`config.mk`:
```
export PLATFORM = ihp-sg13g2
export DESIGN_NAME = risc16_mem_arbiter_flat
export DESIGN_NICKNAME = d
export VERILOG_FILES = /design/src/rtl/risc16_mem_arbiter_if.sv /design/src/rtl/risc16_mem_arbiter.sv /design/src/flat_wrapper.sv
export SDC_FILE = /design/constraint.sdc
export NUM_CORES = 1
export LEC_CHECK = 0
export ABC_AREA = 1
export BUFFER_PORTS_ARGS = -buffer_cell sg13g2_buf_4
export CAP_MARGIN = 5
export CORE_MARGIN = 25
export CORE_UTILIZATION = 44
export DETAILED_ROUTE_END_ITERATION = 10
export PLACE_DENSITY = 0.78
export SETUP_SLACK_MARGIN = 0.1
export SYNTH_ARGS = -nofsm -noshare
export SYNTH_HDL_FRONTEND = slang
export SYNTH_SLANG_ARGS = --single-unit
```
`constraint.sdc`:
```
create_clock -name clk -period 1.1 [get_ports clk]
set_input_delay 0.22 -clock clk [delete_from_list [all_inputs] [get_ports clk]]
set_output_delay 0.22 -clock clk [all_outputs]
set_load 0.005 [all_outputs]
```
`src/rtl/risc16_mem_arbiter_if.sv`:
```
// Bus bundle between the risc16f fetch/data ports, the arbiter and the single-port SRAM.
// The slave modport is the arbiter's view; the master modport is the CPU and SRAM side.
interface risc16_mem_arbiter_if;
  logic        i_req;
  logic [15:0] i_addr;
  logic        i_gnt;
  logic        i_rvalid;
  logic [15:0] i_rdata;
  logic        d_req;
  logic        d_we;
  logic [15:0] d_addr;
  logic [15:0] d_wdata;
  logic        d_gnt;
  logic        d_rvalid;
  logic [15:0] d_rdata;
  logic        m_en;
  logic        m_we;
  logic [14:0] m_addr;
  logic [15:0] m_wdata;
  logic [15:0] m_rdata;

  modport slave (
    input  i_req, i_addr, d_req, d_we, d_addr, d_wdata, m_rdata,
    output i_gnt, i_rvalid, i_rdata, d_gnt, d_rvalid, d_rdata,
           m_en, m_we, m_addr, m_wdata
  );

  modport master (
    output i_req, i_addr, d_req, d_we, d_addr, d_wdata, m_rdata,
    input  i_gnt, i_rvalid, i_rdata, d_gnt, d_rvalid, d_rdata,
           m_en, m_we, m_addr, m_wdata
  );
endinterface

```
`src/rtl/risc16_mem_arbiter.sv`:
```
// Shares one single-port SRAM between the risc16f fetch and data ports (data first, with a
// fetch starvation guard) and hosts the two-word LED register window on the data port.
module risc16_mem_arbiter #(
  parameter logic [3:0]  STARVE_MAX = 4'd4,
  parameter logic [15:0] IO_BASE    = 16'h0200
) (
  input  logic                        clk,
  input  logic                        rst_n,
  risc16_mem_arbiter_if.slave         bus,
  output logic [23:0]                 led
);

  typedef enum logic [1:0] {
    OWN_NONE = 2'd0,
    OWN_DMEM = 2'd1,
    OWN_DIO  = 2'd2
  } d_owner_e;

  d_owner_e    d_owner_q, d_owner_d;
  logic        i_pend_q, i_pend_d;
  logic [3:0]  starve_q, starve_d;
  logic [23:0] led_q, led_d;
  logic [15:0] io_rdata_q, io_rdata_d;

  logic d_io_s, d_mem_s, starve_hit_s;
  logic i_gnt_s, d_gnt_s, dmem_gnt_s;
  logic unused_s;

  assign unused_s     = bus.i_addr[0] ^ bus.d_addr[0];
  assign d_io_s       = bus.d_req & (bus.d_addr[15:2] == IO_BASE[15:2]);
  assign d_mem_s      = bus.d_req & ~d_io_s;
  assign starve_hit_s = (starve_q == STARVE_MAX);

  // Grants and SRAM drive; everything is held off while reset is asserted.
  always_comb begin
    i_gnt_s     = 1'b0;
    d_gnt_s     = 1'b0;
    dmem_gnt_s  = 1'b0;
    bus.m_en    = 1'b0;
    bus.m_we    = 1'b0;
    bus.m_addr  = bus.i_addr[15:1];
    bus.m_wdata = bus.d_wdata;
    if (rst_n) begin
      d_gnt_s    = d_io_s | (d_mem_s & ~(bus.i_req & starve_hit_s));
      i_gnt_s    = bus.i_req & ~(d_mem_s & ~starve_hit_s);
      dmem_gnt_s = d_gnt_s & d_mem_s;
      bus.m_en   = dmem_gnt_s | i_gnt_s;
      bus.m_we   = dmem_gnt_s & bus.d_we;
      if (dmem_gnt_s) begin
        bus.m_addr = bus.d_addr[15:1];
      end else begin
        bus.m_addr = bus.i_addr[15:1];
      end
    end else begin
      bus.m_addr = bus.i_addr[15:1];
    end
  end

  assign bus.i_gnt = i_gnt_s;
  assign bus.d_gnt = d_gnt_s;

  // Next state: starvation counter, read-return owners, LED registers and IO read latch.
  always_comb begin
    starve_d   = starve_q;
    i_pend_d   = i_gnt_s;
    d_owner_d  = OWN_NONE;
    led_d      = led_q;
    io_rdata_d = io_rdata_q;
    if (i_gnt_s) begin
      starve_d = 4'd0;
    end else if (bus.i_req && !starve_hit_s) begin
      starve_d = starve_q + 4'd1;
    end else begin
      starve_d = starve_q;
    end
    if (d_gnt_s && !bus.d_we) begin
      d_owner_d = d_io_s ? OWN_DIO : OWN_DMEM;
    end else begin
      d_owner_d = OWN_NONE;
    end
    if (d_gnt_s && d_io_s) begin
      // The read latch captures LED contents from before any same-cycle write.
      if (bus.d_we) begin
        if (bus.d_addr[1]) begin
          led_d[23:16] = bus.d_wdata[7:0];
        end else begin
          led_d[15:0] = bus.d_wdata;
        end
      end else begin
        io_rdata_d = bus.d_addr[1] ? {8'h00, led_q[23:16]} : led_q[15:0];
      end
    end else begin
      led_d = led_q;
    end
  end

  // State registers with synchronous active-low reset.
  always_ff @(posedge clk) begin
    if (!rst_n) begin
      starve_q   <= 4'd0;
      i_pend_q   <= 1'b0;
      d_owner_q  <= OWN_NONE;
      led_q      <= 24'h000000;
      io_rdata_q <= 16'h0000;
    end else begin
      starve_q   <= starve_d;
      i_pend_q   <= i_pend_d;
      d_owner_q  <= d_owner_d;
      led_q      <= led_d;
      io_rdata_q <= io_rdata_d;
    end
  end

  // Read return; data buses are zero whenever their valid is low.
  always_comb begin
    bus.i_rvalid = i_pend_q;
    bus.i_rdata  = i_pend_q ? bus.m_rdata : 16'h0000;
    bus.d_rvalid = 1'b0;
    bus.d_rdata  = 16'h0000;
    case (d_owner_q)
      OWN_DMEM: begin
        bus.d_rvalid = 1'b1;
        bus.d_rdata  = bus.m_rdata;
      end
      OWN_DIO: begin
        bus.d_rvalid = 1'b1;
        bus.d_rdata  = io_rdata_q;
      end
      default: begin
        bus.d_rvalid = 1'b0;
        bus.d_rdata  = 16'h0000;
      end
    endcase
  end

  assign led = led_q;

endmodule

```
`src/flat_wrapper.sv`:
```
// flat-port wrapper written by rule: the top's interface ports become plain ports
module risc16_mem_arbiter_flat 
#(
  parameter logic [3:0]  STARVE_MAX = 4'd4,
  parameter logic [15:0] IO_BASE    = 16'h0200
)
  (clk, rst_n, led, bus_i_req, bus_i_addr, bus_d_req, bus_d_we, bus_d_addr, bus_d_wdata, bus_m_rdata, bus_i_gnt, bus_i_rvalid, bus_i_rdata, bus_d_gnt, bus_d_rvalid, bus_d_rdata, bus_m_en, bus_m_we, bus_m_addr, bus_m_wdata);
  risc16_mem_arbiter_if bus_i ();
  input  logic clk;
  input  logic rst_n;
  output logic [23:0] led;
  input wire logic [$bits(bus_i.i_req)-1:0] bus_i_req;
  input wire logic [$bits(bus_i.i_addr)-1:0] bus_i_addr;
  input wire logic [$bits(bus_i.d_req)-1:0] bus_d_req;
  input wire logic [$bits(bus_i.d_we)-1:0] bus_d_we;
  input wire logic [$bits(bus_i.d_addr)-1:0] bus_d_addr;
  input wire logic [$bits(bus_i.d_wdata)-1:0] bus_d_wdata;
  input wire logic [$bits(bus_i.m_rdata)-1:0] bus_m_rdata;
  output wire logic [$bits(bus_i.i_gnt)-1:0] bus_i_gnt;
  output wire logic [$bits(bus_i.i_rvalid)-1:0] bus_i_rvalid;
  output wire logic [$bits(bus_i.i_rdata)-1:0] bus_i_rdata;
  output wire logic [$bits(bus_i.d_gnt)-1:0] bus_d_gnt;
  output wire logic [$bits(bus_i.d_rvalid)-1:0] bus_d_rvalid;
  output wire logic [$bits(bus_i.d_rdata)-1:0] bus_d_rdata;
  output wire logic [$bits(bus_i.m_en)-1:0] bus_m_en;
  output wire logic [$bits(bus_i.m_we)-1:0] bus_m_we;
  output wire logic [$bits(bus_i.m_addr)-1:0] bus_m_addr;
  output wire logic [$bits(bus_i.m_wdata)-1:0] bus_m_wdata;
  assign bus_i.i_req = bus_i_req;
  assign bus_i.i_addr = bus_i_addr;
  assign bus_i.d_req = bus_d_req;
  assign bus_i.d_we = bus_d_we;
  assign bus_i.d_addr = bus_d_addr;
  assign bus_i.d_wdata = bus_d_wdata;
  assign bus_i.m_rdata = bus_m_rdata;
  assign bus_i_gnt = bus_i.i_gnt;
  assign bus_i_rvalid = bus_i.i_rvalid;
  assign bus_i_rdata = bus_i.i_rdata;
  assign bus_d_gnt = bus_i.d_gnt;
  assign bus_d_rvalid = bus_i.d_rvalid;
  assign bus_d_rdata = bus_i.d_rdata;
  assign bus_m_en = bus_i.m_en;
  assign bus_m_we = bus_i.m_we;
  assign bus_m_addr = bus_i.m_addr;
  assign bus_m_wdata = bus_i.m_wdata;
  risc16_mem_arbiter #(.STARVE_MAX(STARVE_MAX), .IO_BASE(IO_BASE)) u_core (.clk(clk), .rst_n(rst_n), .bus(bus_i), .led(led));
endmodule
```
=== Yosys cells after proc, flatten, opt, wreduce, memory -nomap -nowiden ===
Index checks and enable logic that the tools add are counted.

* Bits in registers: 47
* Input bits: 69
* Output and inout port bits: 93
* Logic and storage cells: 50

* $add $sub $neg: 1
* Equal/unequal tests: 4
* Multiplexer cells: 11
* Bitwise gates (word level): 17
* Reduce and logical (&&, ||, !) cells: 11

{| class="wikitable"
|+ Operators with widths
! cell !! count
|-
| 16-bit two-way mux || 2
|-
| 16-bit case mux with 2 select lines || 1
|-
| 15-bit two-way mux || 2
|-
| 14-bit by 8-bit == test with 1-bit output (second input constant) || 1
|-
| 1-bit bitwise AND || 8
|-
| 1-bit inverter || 7
|-
| 3-bit AND reduction || 2
|-
| 1-bit two-way mux || 5
|-
| 4-bit by 1-bit adder with 4-bit output (second input constant) || 1
|-
| 4-bit by 3-bit == test with 1-bit output (second input constant) || 1
|-
| 2-bit AND reduction || 2
|-
| 2-bit OR reduction || 2
|-
| 1-bit logical AND || 3
|-
| 2-bit by 1-bit == test with 1-bit output (second input constant) || 1
|-
| 2-bit == test (second input constant) || 1
|-
| 1-bit logical NOT || 2
|-
| 2-bit two-way mux || 1
|-
| 1-bit OR || 2
|}

=== Longest topological paths before layout ===
Gate-level depths: netlist of run 1.

* Depth in word-level cells: 9
* Mapped depth: 11
* Mapped depth without buffers: 10

=== Worst setup path after synthesis of run 1 ===
OpenSTA, ideal clock, no wires.

* Kind: input-to-output
* From: input rst_n
* To: output bus_m_addr[10]
* Arrival time: 0.818 ns
* Data required time: 0.880 ns
* Path slack: 0.062 ns
* Stages: 6
* Path buffers: 2
* Cell sequence: buf_2 > inv_2 > nor2_1 > nand2_1 > buf_2 > o21ai_1

* Cells in the longest elaborated chain, start to end: 1

{| class="wikitable"
|+ Ends and longest elaborated chain
! what !! line !! text
|-
| from (decl) || flat_wrapper.sv:10 || <nowiki>input logic rst_n;</nowiki>
|-
| 15-bit two-way mux || risc16_mem_arbiter.sv:43 || <nowiki>if (rst_n) begin</nowiki>
|-
| to (decl) || flat_wrapper.sv:27 || <nowiki>output wire logic [$bits(bus_i.m_addr)-1:0] bus_m_addr;</nowiki>
|}

Every way passes these cells.

=== Worst setup path in the final report of run 1 ===
* From: register u_core.starve_q[2]
* To: output bus_m_addr[8]

* Cells in the longest elaborated chain, start to end: 8

{| class="wikitable"
|+ Ends and longest elaborated chain
! what !! line !! text
|-
| from (decl) || risc16_mem_arbiter.sv:21 || <nowiki>logic [3:0] starve_q, starve_d;</nowiki>
|-
| from (signal assigned) || risc16_mem_arbiter.sv:106 || <nowiki>starve_q <= starve_d;</nowiki>
|-
| 4-bit by 3-bit == test with 1-bit output || risc16_mem_arbiter.sv:32 || <nowiki>assign starve_hit_s = (starve_q == STARVE_MAX);</nowiki>
|-
| 1-bit bitwise AND || risc16_mem_arbiter.sv:44 || <nowiki>d_gnt_s = d_io_s | (d_mem_s & ~(bus.i_req & starve_hit_s));</nowiki>
|-
| 1-bit inverter || risc16_mem_arbiter.sv:44 ||
|-
| 1-bit bitwise AND || risc16_mem_arbiter.sv:44 ||
|-
| 1-bit OR || risc16_mem_arbiter.sv:44 ||
|-
| 1-bit bitwise AND || risc16_mem_arbiter.sv:46 || <nowiki>dmem_gnt_s = d_gnt_s & d_mem_s;</nowiki>
|-
| 15-bit two-way mux || risc16_mem_arbiter.sv:49 || <nowiki>if (dmem_gnt_s) begin</nowiki>
|-
| 15-bit two-way mux || risc16_mem_arbiter.sv:43 ||
|}

Every way passes these cells.

==> results.json, run 1 <==
{
  "drt_iter0_drc": 155,
  "worstHoldPathType": "primary input to flip-flop",
  "worst_slack_ns": -0.366,
  "worstPathCellList": "inv_2, nor2_2, nand3b_1, nor2b_1, nor2_2, nand2_2, buf_8, buf_8, nand2_2, o21ai_1, buf_4",
  "hold_viol": 0,
  "outcome": "complete, but fails checks",
  "path_clk_slew_ns": 0.05,
  "drtPass1Iterations": 5,
  "drtAntennaViolNets": 0,
  "drcViolationCount": 0,
  "multi_input_area_mm2": 0.00277,
  "die_h_um": 163,
  "r2r_cells": 14,
  "fin_total_pwr_w": 0.00357,
  "io_pins": 162,
  "holdPathStages": 4,
  "routedWlPerCell_um": 22.9,
  "synth-xor-area-share_pct": 1.03,
  "cts-root-buf": "buf_4",
  "initial_core_util_pct": 45.6,
  "syn_inst": 475,
  "synth-seq-cells": 47,
  "muxShareOfSynthArea_pct": 0,
  "crit_path_start": "u_core.starve_q[2]",
  "yosysWarnings": 1,
  "crit_path_start_kind": "flip-flop",
  "fmax_ghz": 0.682,
  "hold_path_startpoint": "bus_d_we",
  "taps": 0,
  "tritoncts": "built",
  "grt_util_metal2_pct": 19.3,
  "layout_min_cycle_time_ns": 1.47,
  "yosysSeqAreaShare_pct": 40.8,
  "globalplace.congestion": 0.603,
  "p_per_area_mw_per_mm2": 374,
  "drt-total-wl_um": 16900,
  "cp-end-kind": "output port",
  "grt_pass1_vias": 3536,
  "grt_pass1_wl_um": 23800,
  "slew_violations": 0,
  "cp.required_ns": 0.88,
  "cts_buffers": 9,
  "die_area_mm2": 0.0267,
  "crit_type": "flip-flop to output port",
  "vias": 3487,
  "p_leak_nw": 268,
  "yosys.area_share.simple_pct": 35.4,
  "cts_num_sinks": 47,
  "synth_cell_type_count": 23,
  "synth_comb_area_leader": "simple AND/OR/NAND/NOR gates",
  "synthesis.area_mm2": 0.00564,
  "fin_nets": 807,
  "yosys-top-cells-count": "106 x nand2_1, 83 x inv_1, 57 x nor2_1, 47 x dfrbpq_1, 47 x o21ai_1",
  "drv_fanout": 0,
  "antennaDiodeCount": 0,
  "drive_above_1_share_pct": 40.3,
  "synth_compound_area_share_pct": 7.71,
  "antenna_found_initial": 0,
  "regArea_mm2": 0.00231,
  "netlist.area_leader.share_pct": 40.8,
  "rows": 29,
  "synth.most_common_cell": "nand2_1",
  "drv_cap": 0,
  "via_per_inst": 4.73,
  "grt_overflow": 0,
  "period_share_pct": 133,
  "post-place-ws_ns": -0.209,
  "setup_viol": 31,
  "tns_ns": -6.04,
  "die_w_um": 163,
  "path_max_fanout": 7,
  "n_fill_cell": 560,
  "timing.rr.start": "u_core.starve_q[2]",
  "max_stage_delay_ns": 0.19,
  "synth_area_leaders": "dfrbpq_1 41%, nand2_1 14%, inv_1 8.0%, o21ai_1 7.6%, nor2_1 7.3%",
  "place_hpwl_um": 13800,
  "metal3_usage_pct": 13.5,
  "relSlewSlack_pct": 90.1,
  "irDropWorstVdd_uv": 12000,
  "gr-usage-metal4_pct": 0,
  "top_usage_layer": "Metal2",
  "rsz0062_at_grt": "true",
  "finClkSkew_ns": 0.00219,
  "worstMarginPinSlew_ns": 0.247,
  "portBuffers": 159,
  "worstPathArrival_ns": 1.25,
  "cts-root-to-sink-buffers": 2,
  "insertion_delay_ns": 0.23,
  "failed_checks": "negative setup slack",
  "synthFlopType": "dfrbpq_1",
  "area_growth_pct": 68.9,
  "postSynthAreaPerCell_um2": 11.9,
  "track_usage_pct": 8.06,
  "grt_max_degree": 9,
  "worst_path_max_delay_cell": "dfrbpq_1",
  "synth_area_leader_cell": "dfrbpq_1",
  "htree_levels": 3,
  "core_mm2": 0.0124
}
[power breakdown]
group	internal [W]	switching [W]	total [W]
registers	0.00231	0.00000389	0.00232
logic	0.000328	0.000253	0.000581
clock network	0.000304	0.000366	0.000669
[area by class of cell]
type,count,share of cell area [%]
clock buffers,9,1.37
clock inverters,1,0.0571
inverters,88,5.56
multi-input cells,301,29.0
flip-flops and latches,47,24.2
tie cells,47,3.58
repair buffers,244,36.2
[per-layer routing]
metal	routed length [um]	vias to the layer above
Metal5	0	-
Metal4	355	0
Metal3	7690	74
Metal2	8840	1486
Metal1	-	1927
[path summary, 6_finish.rpt]
check	slack, ns	endpoint
worst max-delay path	-0.37	bus_m_addr[8]
worst min-delay path	0.24	u_core.d_owner_q[0]
worst max register to register	-0.15	u_core.d_owner_q[0]
worst min register to register	0.32	u_core.io_rdata_q[10]
[repair_timing]
item / CTS / global route
setup buffers: 5 / 14
resized for setup: 42 / 90
pin swaps: 1 / 13
hold buffers: 0 / 0
endpoints found under the setup margin: 58 / 76
[worst max-delay path, delay by kind of cell (launching register included)]
family | cells | cell delay, ns
and+or+nand+nor | 6 | 0.44
buffers and inverters | 4 | 0.34
DFF | 1 | 0.19
AOI/OAI and AO/OA | 1 | 0.05
[through the flow]
| stage | utilization [%] | instance area [um2] | hold slack (ns) | cells |
|---|---|---|---|---|
| floorplan | - | 6050 | 0.285 | 521 |
| global placement | 68.7 | 8500 | 0.301 | 708 |
| detailed placement | 68.7 | 8500 | 0.299 | 708 |
| CTS | 71.6 | 8860 | 0.224 | 723 |
| global route | 77.1 | 9540 | 0.227 | 737 |
| finish | 77.1 | 9540 | 0.244 | 737 |
[state kept, by name (all words and copies together), names as in the netlist]
register,flops
u_core.bus.i_rvalid,1
u_core.d_owner_q,2
u_core.io_rdata_q,16
u_core.led,24
u_core.starve_q,4
[logic make-up after synthesis]
kind of cell | after synthesis
and+or+nand+nor | 249
xor gates and xnor gates | 4
AOI/OAI and AO/OA | 48
other | 1
buffers and inverters | 126
DFF | 47
[layout by cell type (no fill, tap or decap), types with 4 or more instances in the layout]
cell type / synthesis / layout
buf_1: 28 / 53
dfrbpq_1: 47 / 44
nor2_1: 57 / 48
buf_16: 0 / 5
nor2_2: 6 / 15
buf_4: 3 / 165
nand2_1: 106 / 54
nor2b_2: 1 / 7
nand2b_1: 9 / 9
tiehi: 1 / 47
nor3_2: 1 / 6
buf_8: 3 / 21
buf_2: 4 / 9
nand2_2: 4 / 56
o21ai_1: 47 / 47
xnor2_1: 4 / 4
nor2b_1: 26 / 20
nand3_1: 31 / 31
inv_1: 83 / 79
inv_2: 4 / 5
No activity file was read; power rests on OpenSTA's default activity.
==> run 2, diff against run 1 <==
--- a/config.mk
+++ b/config.mk
@@ -9,9 +9,9 @@
 export BUFFER_PORTS_ARGS = -buffer_cell sg13g2_buf_4
 export CAP_MARGIN = 5
 export CORE_MARGIN = 25
-export CORE_UTILIZATION = 44
+export CORE_UTILIZATION = 45
 export DETAILED_ROUTE_END_ITERATION = 10
-export PLACE_DENSITY = 0.78
+export PLACE_DENSITY = 0.76
 export SETUP_SLACK_MARGIN = 0.1
 export SYNTH_ARGS = -nofsm -noshare
 export SYNTH_HDL_FRONTEND = slang
==> constraint.sdc (replaced) <==
create_clock -name clk -period 1.88 [get_ports clk]
set_input_delay 0.376 -clock clk [delete_from_list [all_inputs] [get_ports clk]]
set_output_delay 0.376 -clock clk [all_outputs]
set_load 0.005 [all_outputs]
==> run 2 against run 1 <==
Design area is 13% lower. Critical path depth decreased by 1. The run now ends clean. Utilization down 9.0 points. Final cell count shrank 7.1%. Worst setup slack better by 0.62 ns. Non-clock buffer count down 52.
==> results.json, run 2 (same netlist as run 1, synthesis figures left out) <==
{
  "grt_overflow": 0,
  "period_share_pct": 86.3,
  "area_growth_pct": 47.4,
  "tns_ns": 0,
  "portBuffers": 159,
  "vias": 3216,
  "rsz0062_at_grt": "false",
  "cts_num_sinks": 47,
  "dr_wl_metal4_um": 103,
  "globalplace.congestion": 0.616,
  "r2r_cells": 10,
  "routedWlPerCell_um": 21.9,
  "finClkSkew_ns": 0.00576,
  "drtPass1Iterations": 4,
  "holdPathStages": 2,
  "path_clk_slew_ns": 0.04,
  "cp-end-kind": "output port",
  "taps": 0,
  "worst_slack_ns": 0.258,
  "post-place-ws_ns": 0.158,
  "p_per_area_mw_per_mm2": 244,
  "final_cell_mix": "169 x buf_4, 105 x nand2_1, 84 x inv_1",
  "grt_max_degree": 9,
  "postCtsSetupRepairBufs": 0,
  "drv_fanout": 0,
  "drv_cap": 0,
  "irDropWorstVdd_uv": 5660,
  "die_w_um": 162,
  "whs_ns": 0.316,
  "fin_nets": 755,
  "relSlewSlack_pct": 84.8,
  "worst_path_max_delay_cell": "buf_1",
  "max_stage_delay_ns": 0.14,
  "insertion_delay_ns": 0.23,
  "antennaDiodeCount": 0,
  "largest_register_ffs": 24,
  "route.layer.metal2.wl_um": 7530,
  "antenna_found_initial": 0,
  "worstMarginPinSlew_ns": 0.380,
  "htree_levels": 3,
  "worstPathCellList": "buf_4, nor2_2, nand2_2, nor2_2, a21oi_1, nand2_2, buf_1, nand2_1, o21ai_1, buf_4",
  "crit_type": "primary input to output port",
  "cts_hold_buf": 0,
  "crit_path_start_kind": "primary input",
  "slew_violations": 0,
  "drive_above_1_share_pct": 27.3,
  "wl_metal3_um": 7360,
  "grt_pass1_wl_um": 23100,
  "drt_iter0_drc": 142,
  "layout_min_cycle_time_ns": 1.62,
  "tritoncts": "built",
  "drt-total-wl_um": 15000,
  "track_usage_pct": 7.88,
  "drtAntennaViolNets": 0,
  "die_area_mm2": 0.0262,
  "die_h_um": 162,
  "place_hpwl_um": 13200,
  "core_mm2": 0.0122,
  "worstHoldPathType": "flip-flop to flip-flop",
  "grt_pass1_vias": 3384,
  "post_cts_resize_count": 0,
  "hold_viol": 0,
  "final_common_cell": "buf_4",
  "cts_buffers": 9,
  "io_pins": 162,
  "rows": 29,
  "initial_core_util_pct": 46.2,
  "drcViolationCount": 0,
  "cts-root-buf": "buf_4",
  "cts-root-to-sink-buffers": 2,
  "outcome": "finished clean",
  "setup_viol": 0,
  "fmax_ghz": 0.616,
  "cp.required_ns": 1.50,
  "path_max_fanout": 7,
  "via_per_inst": 4.69,
  "p_leak_nw": 298,
  "worstPathArrival_ns": 1.25
}
[run 2: cell count changes in the layout (fill, tap and decap cells not counted), moves of 9 or more]
cell     delta
nor2_2      -9
buf_2       -9
nand2_2    -51
nand2_1    +51
buf_1      -21
buf_8      -21
nor2_1      +9
[run 2: layer usage]
metal	GRT usage [%]	part of all wire [%]
Metal2	18.6	50
Metal3	13.5	49
Metal4	0	0.69
Metal5	0	0
[run 2: where the power goes]
group          internal [W]  switching [W]
combinational      0.000157       0.000124
sequential          0.00135     0.00000204
clock              0.000178       0.000214
total               0.00169       0.000340
[run 2: through the flow]
| stage | total power, W | std cells | utilization [%] | area, um2 |
|---|---|---|---|---|
| after floorplan | 0.00147 | 521 | - | 5980 |
| after global placement | 0.00165 | 675 | 66.9 | 8170 |
| after detailed placement | 0.00165 | 675 | 66.9 | 8170 |
| after CTS | 0.00203 | 685 | 68.1 | 8310 |
| after global routing | 0.00210 | 685 | 68.1 | 8320 |
| final | 0.00203 | 685 | 68.1 | 8320 |
[run 2: worst max-delay path, delay by kind of cell]
kind | cells | cell delay, ns
compound gates | 2 | 0.15
buf+inv | 3 | 0.32
simple gates | 5 | 0.38
[run 2: area by class of cell]
cell class	count	area, um2
Clock buffer	9	131
Tie cell	47	341
Fill cell	655	3890
Clock inverter	1	5.44
Inverter	88	492
Timing Repair Buffer	192	2550
Sequential cell	47	2300
Multi-Input combinational cell	301	2490
[run 2: path summary, 6_finish.rpt]
check,from,to,slack (ns)
max,bus_d_addr[12],bus_m_addr[2],0.26
min,u_core.io_rdata_q[14],u_core.io_rdata_q[14],0.32
max reg2reg,u_core.starve_q[2],u_core.d_owner_q[0],0.87
min reg2reg,u_core.io_rdata_q[14],u_core.io_rdata_q[14],0.32
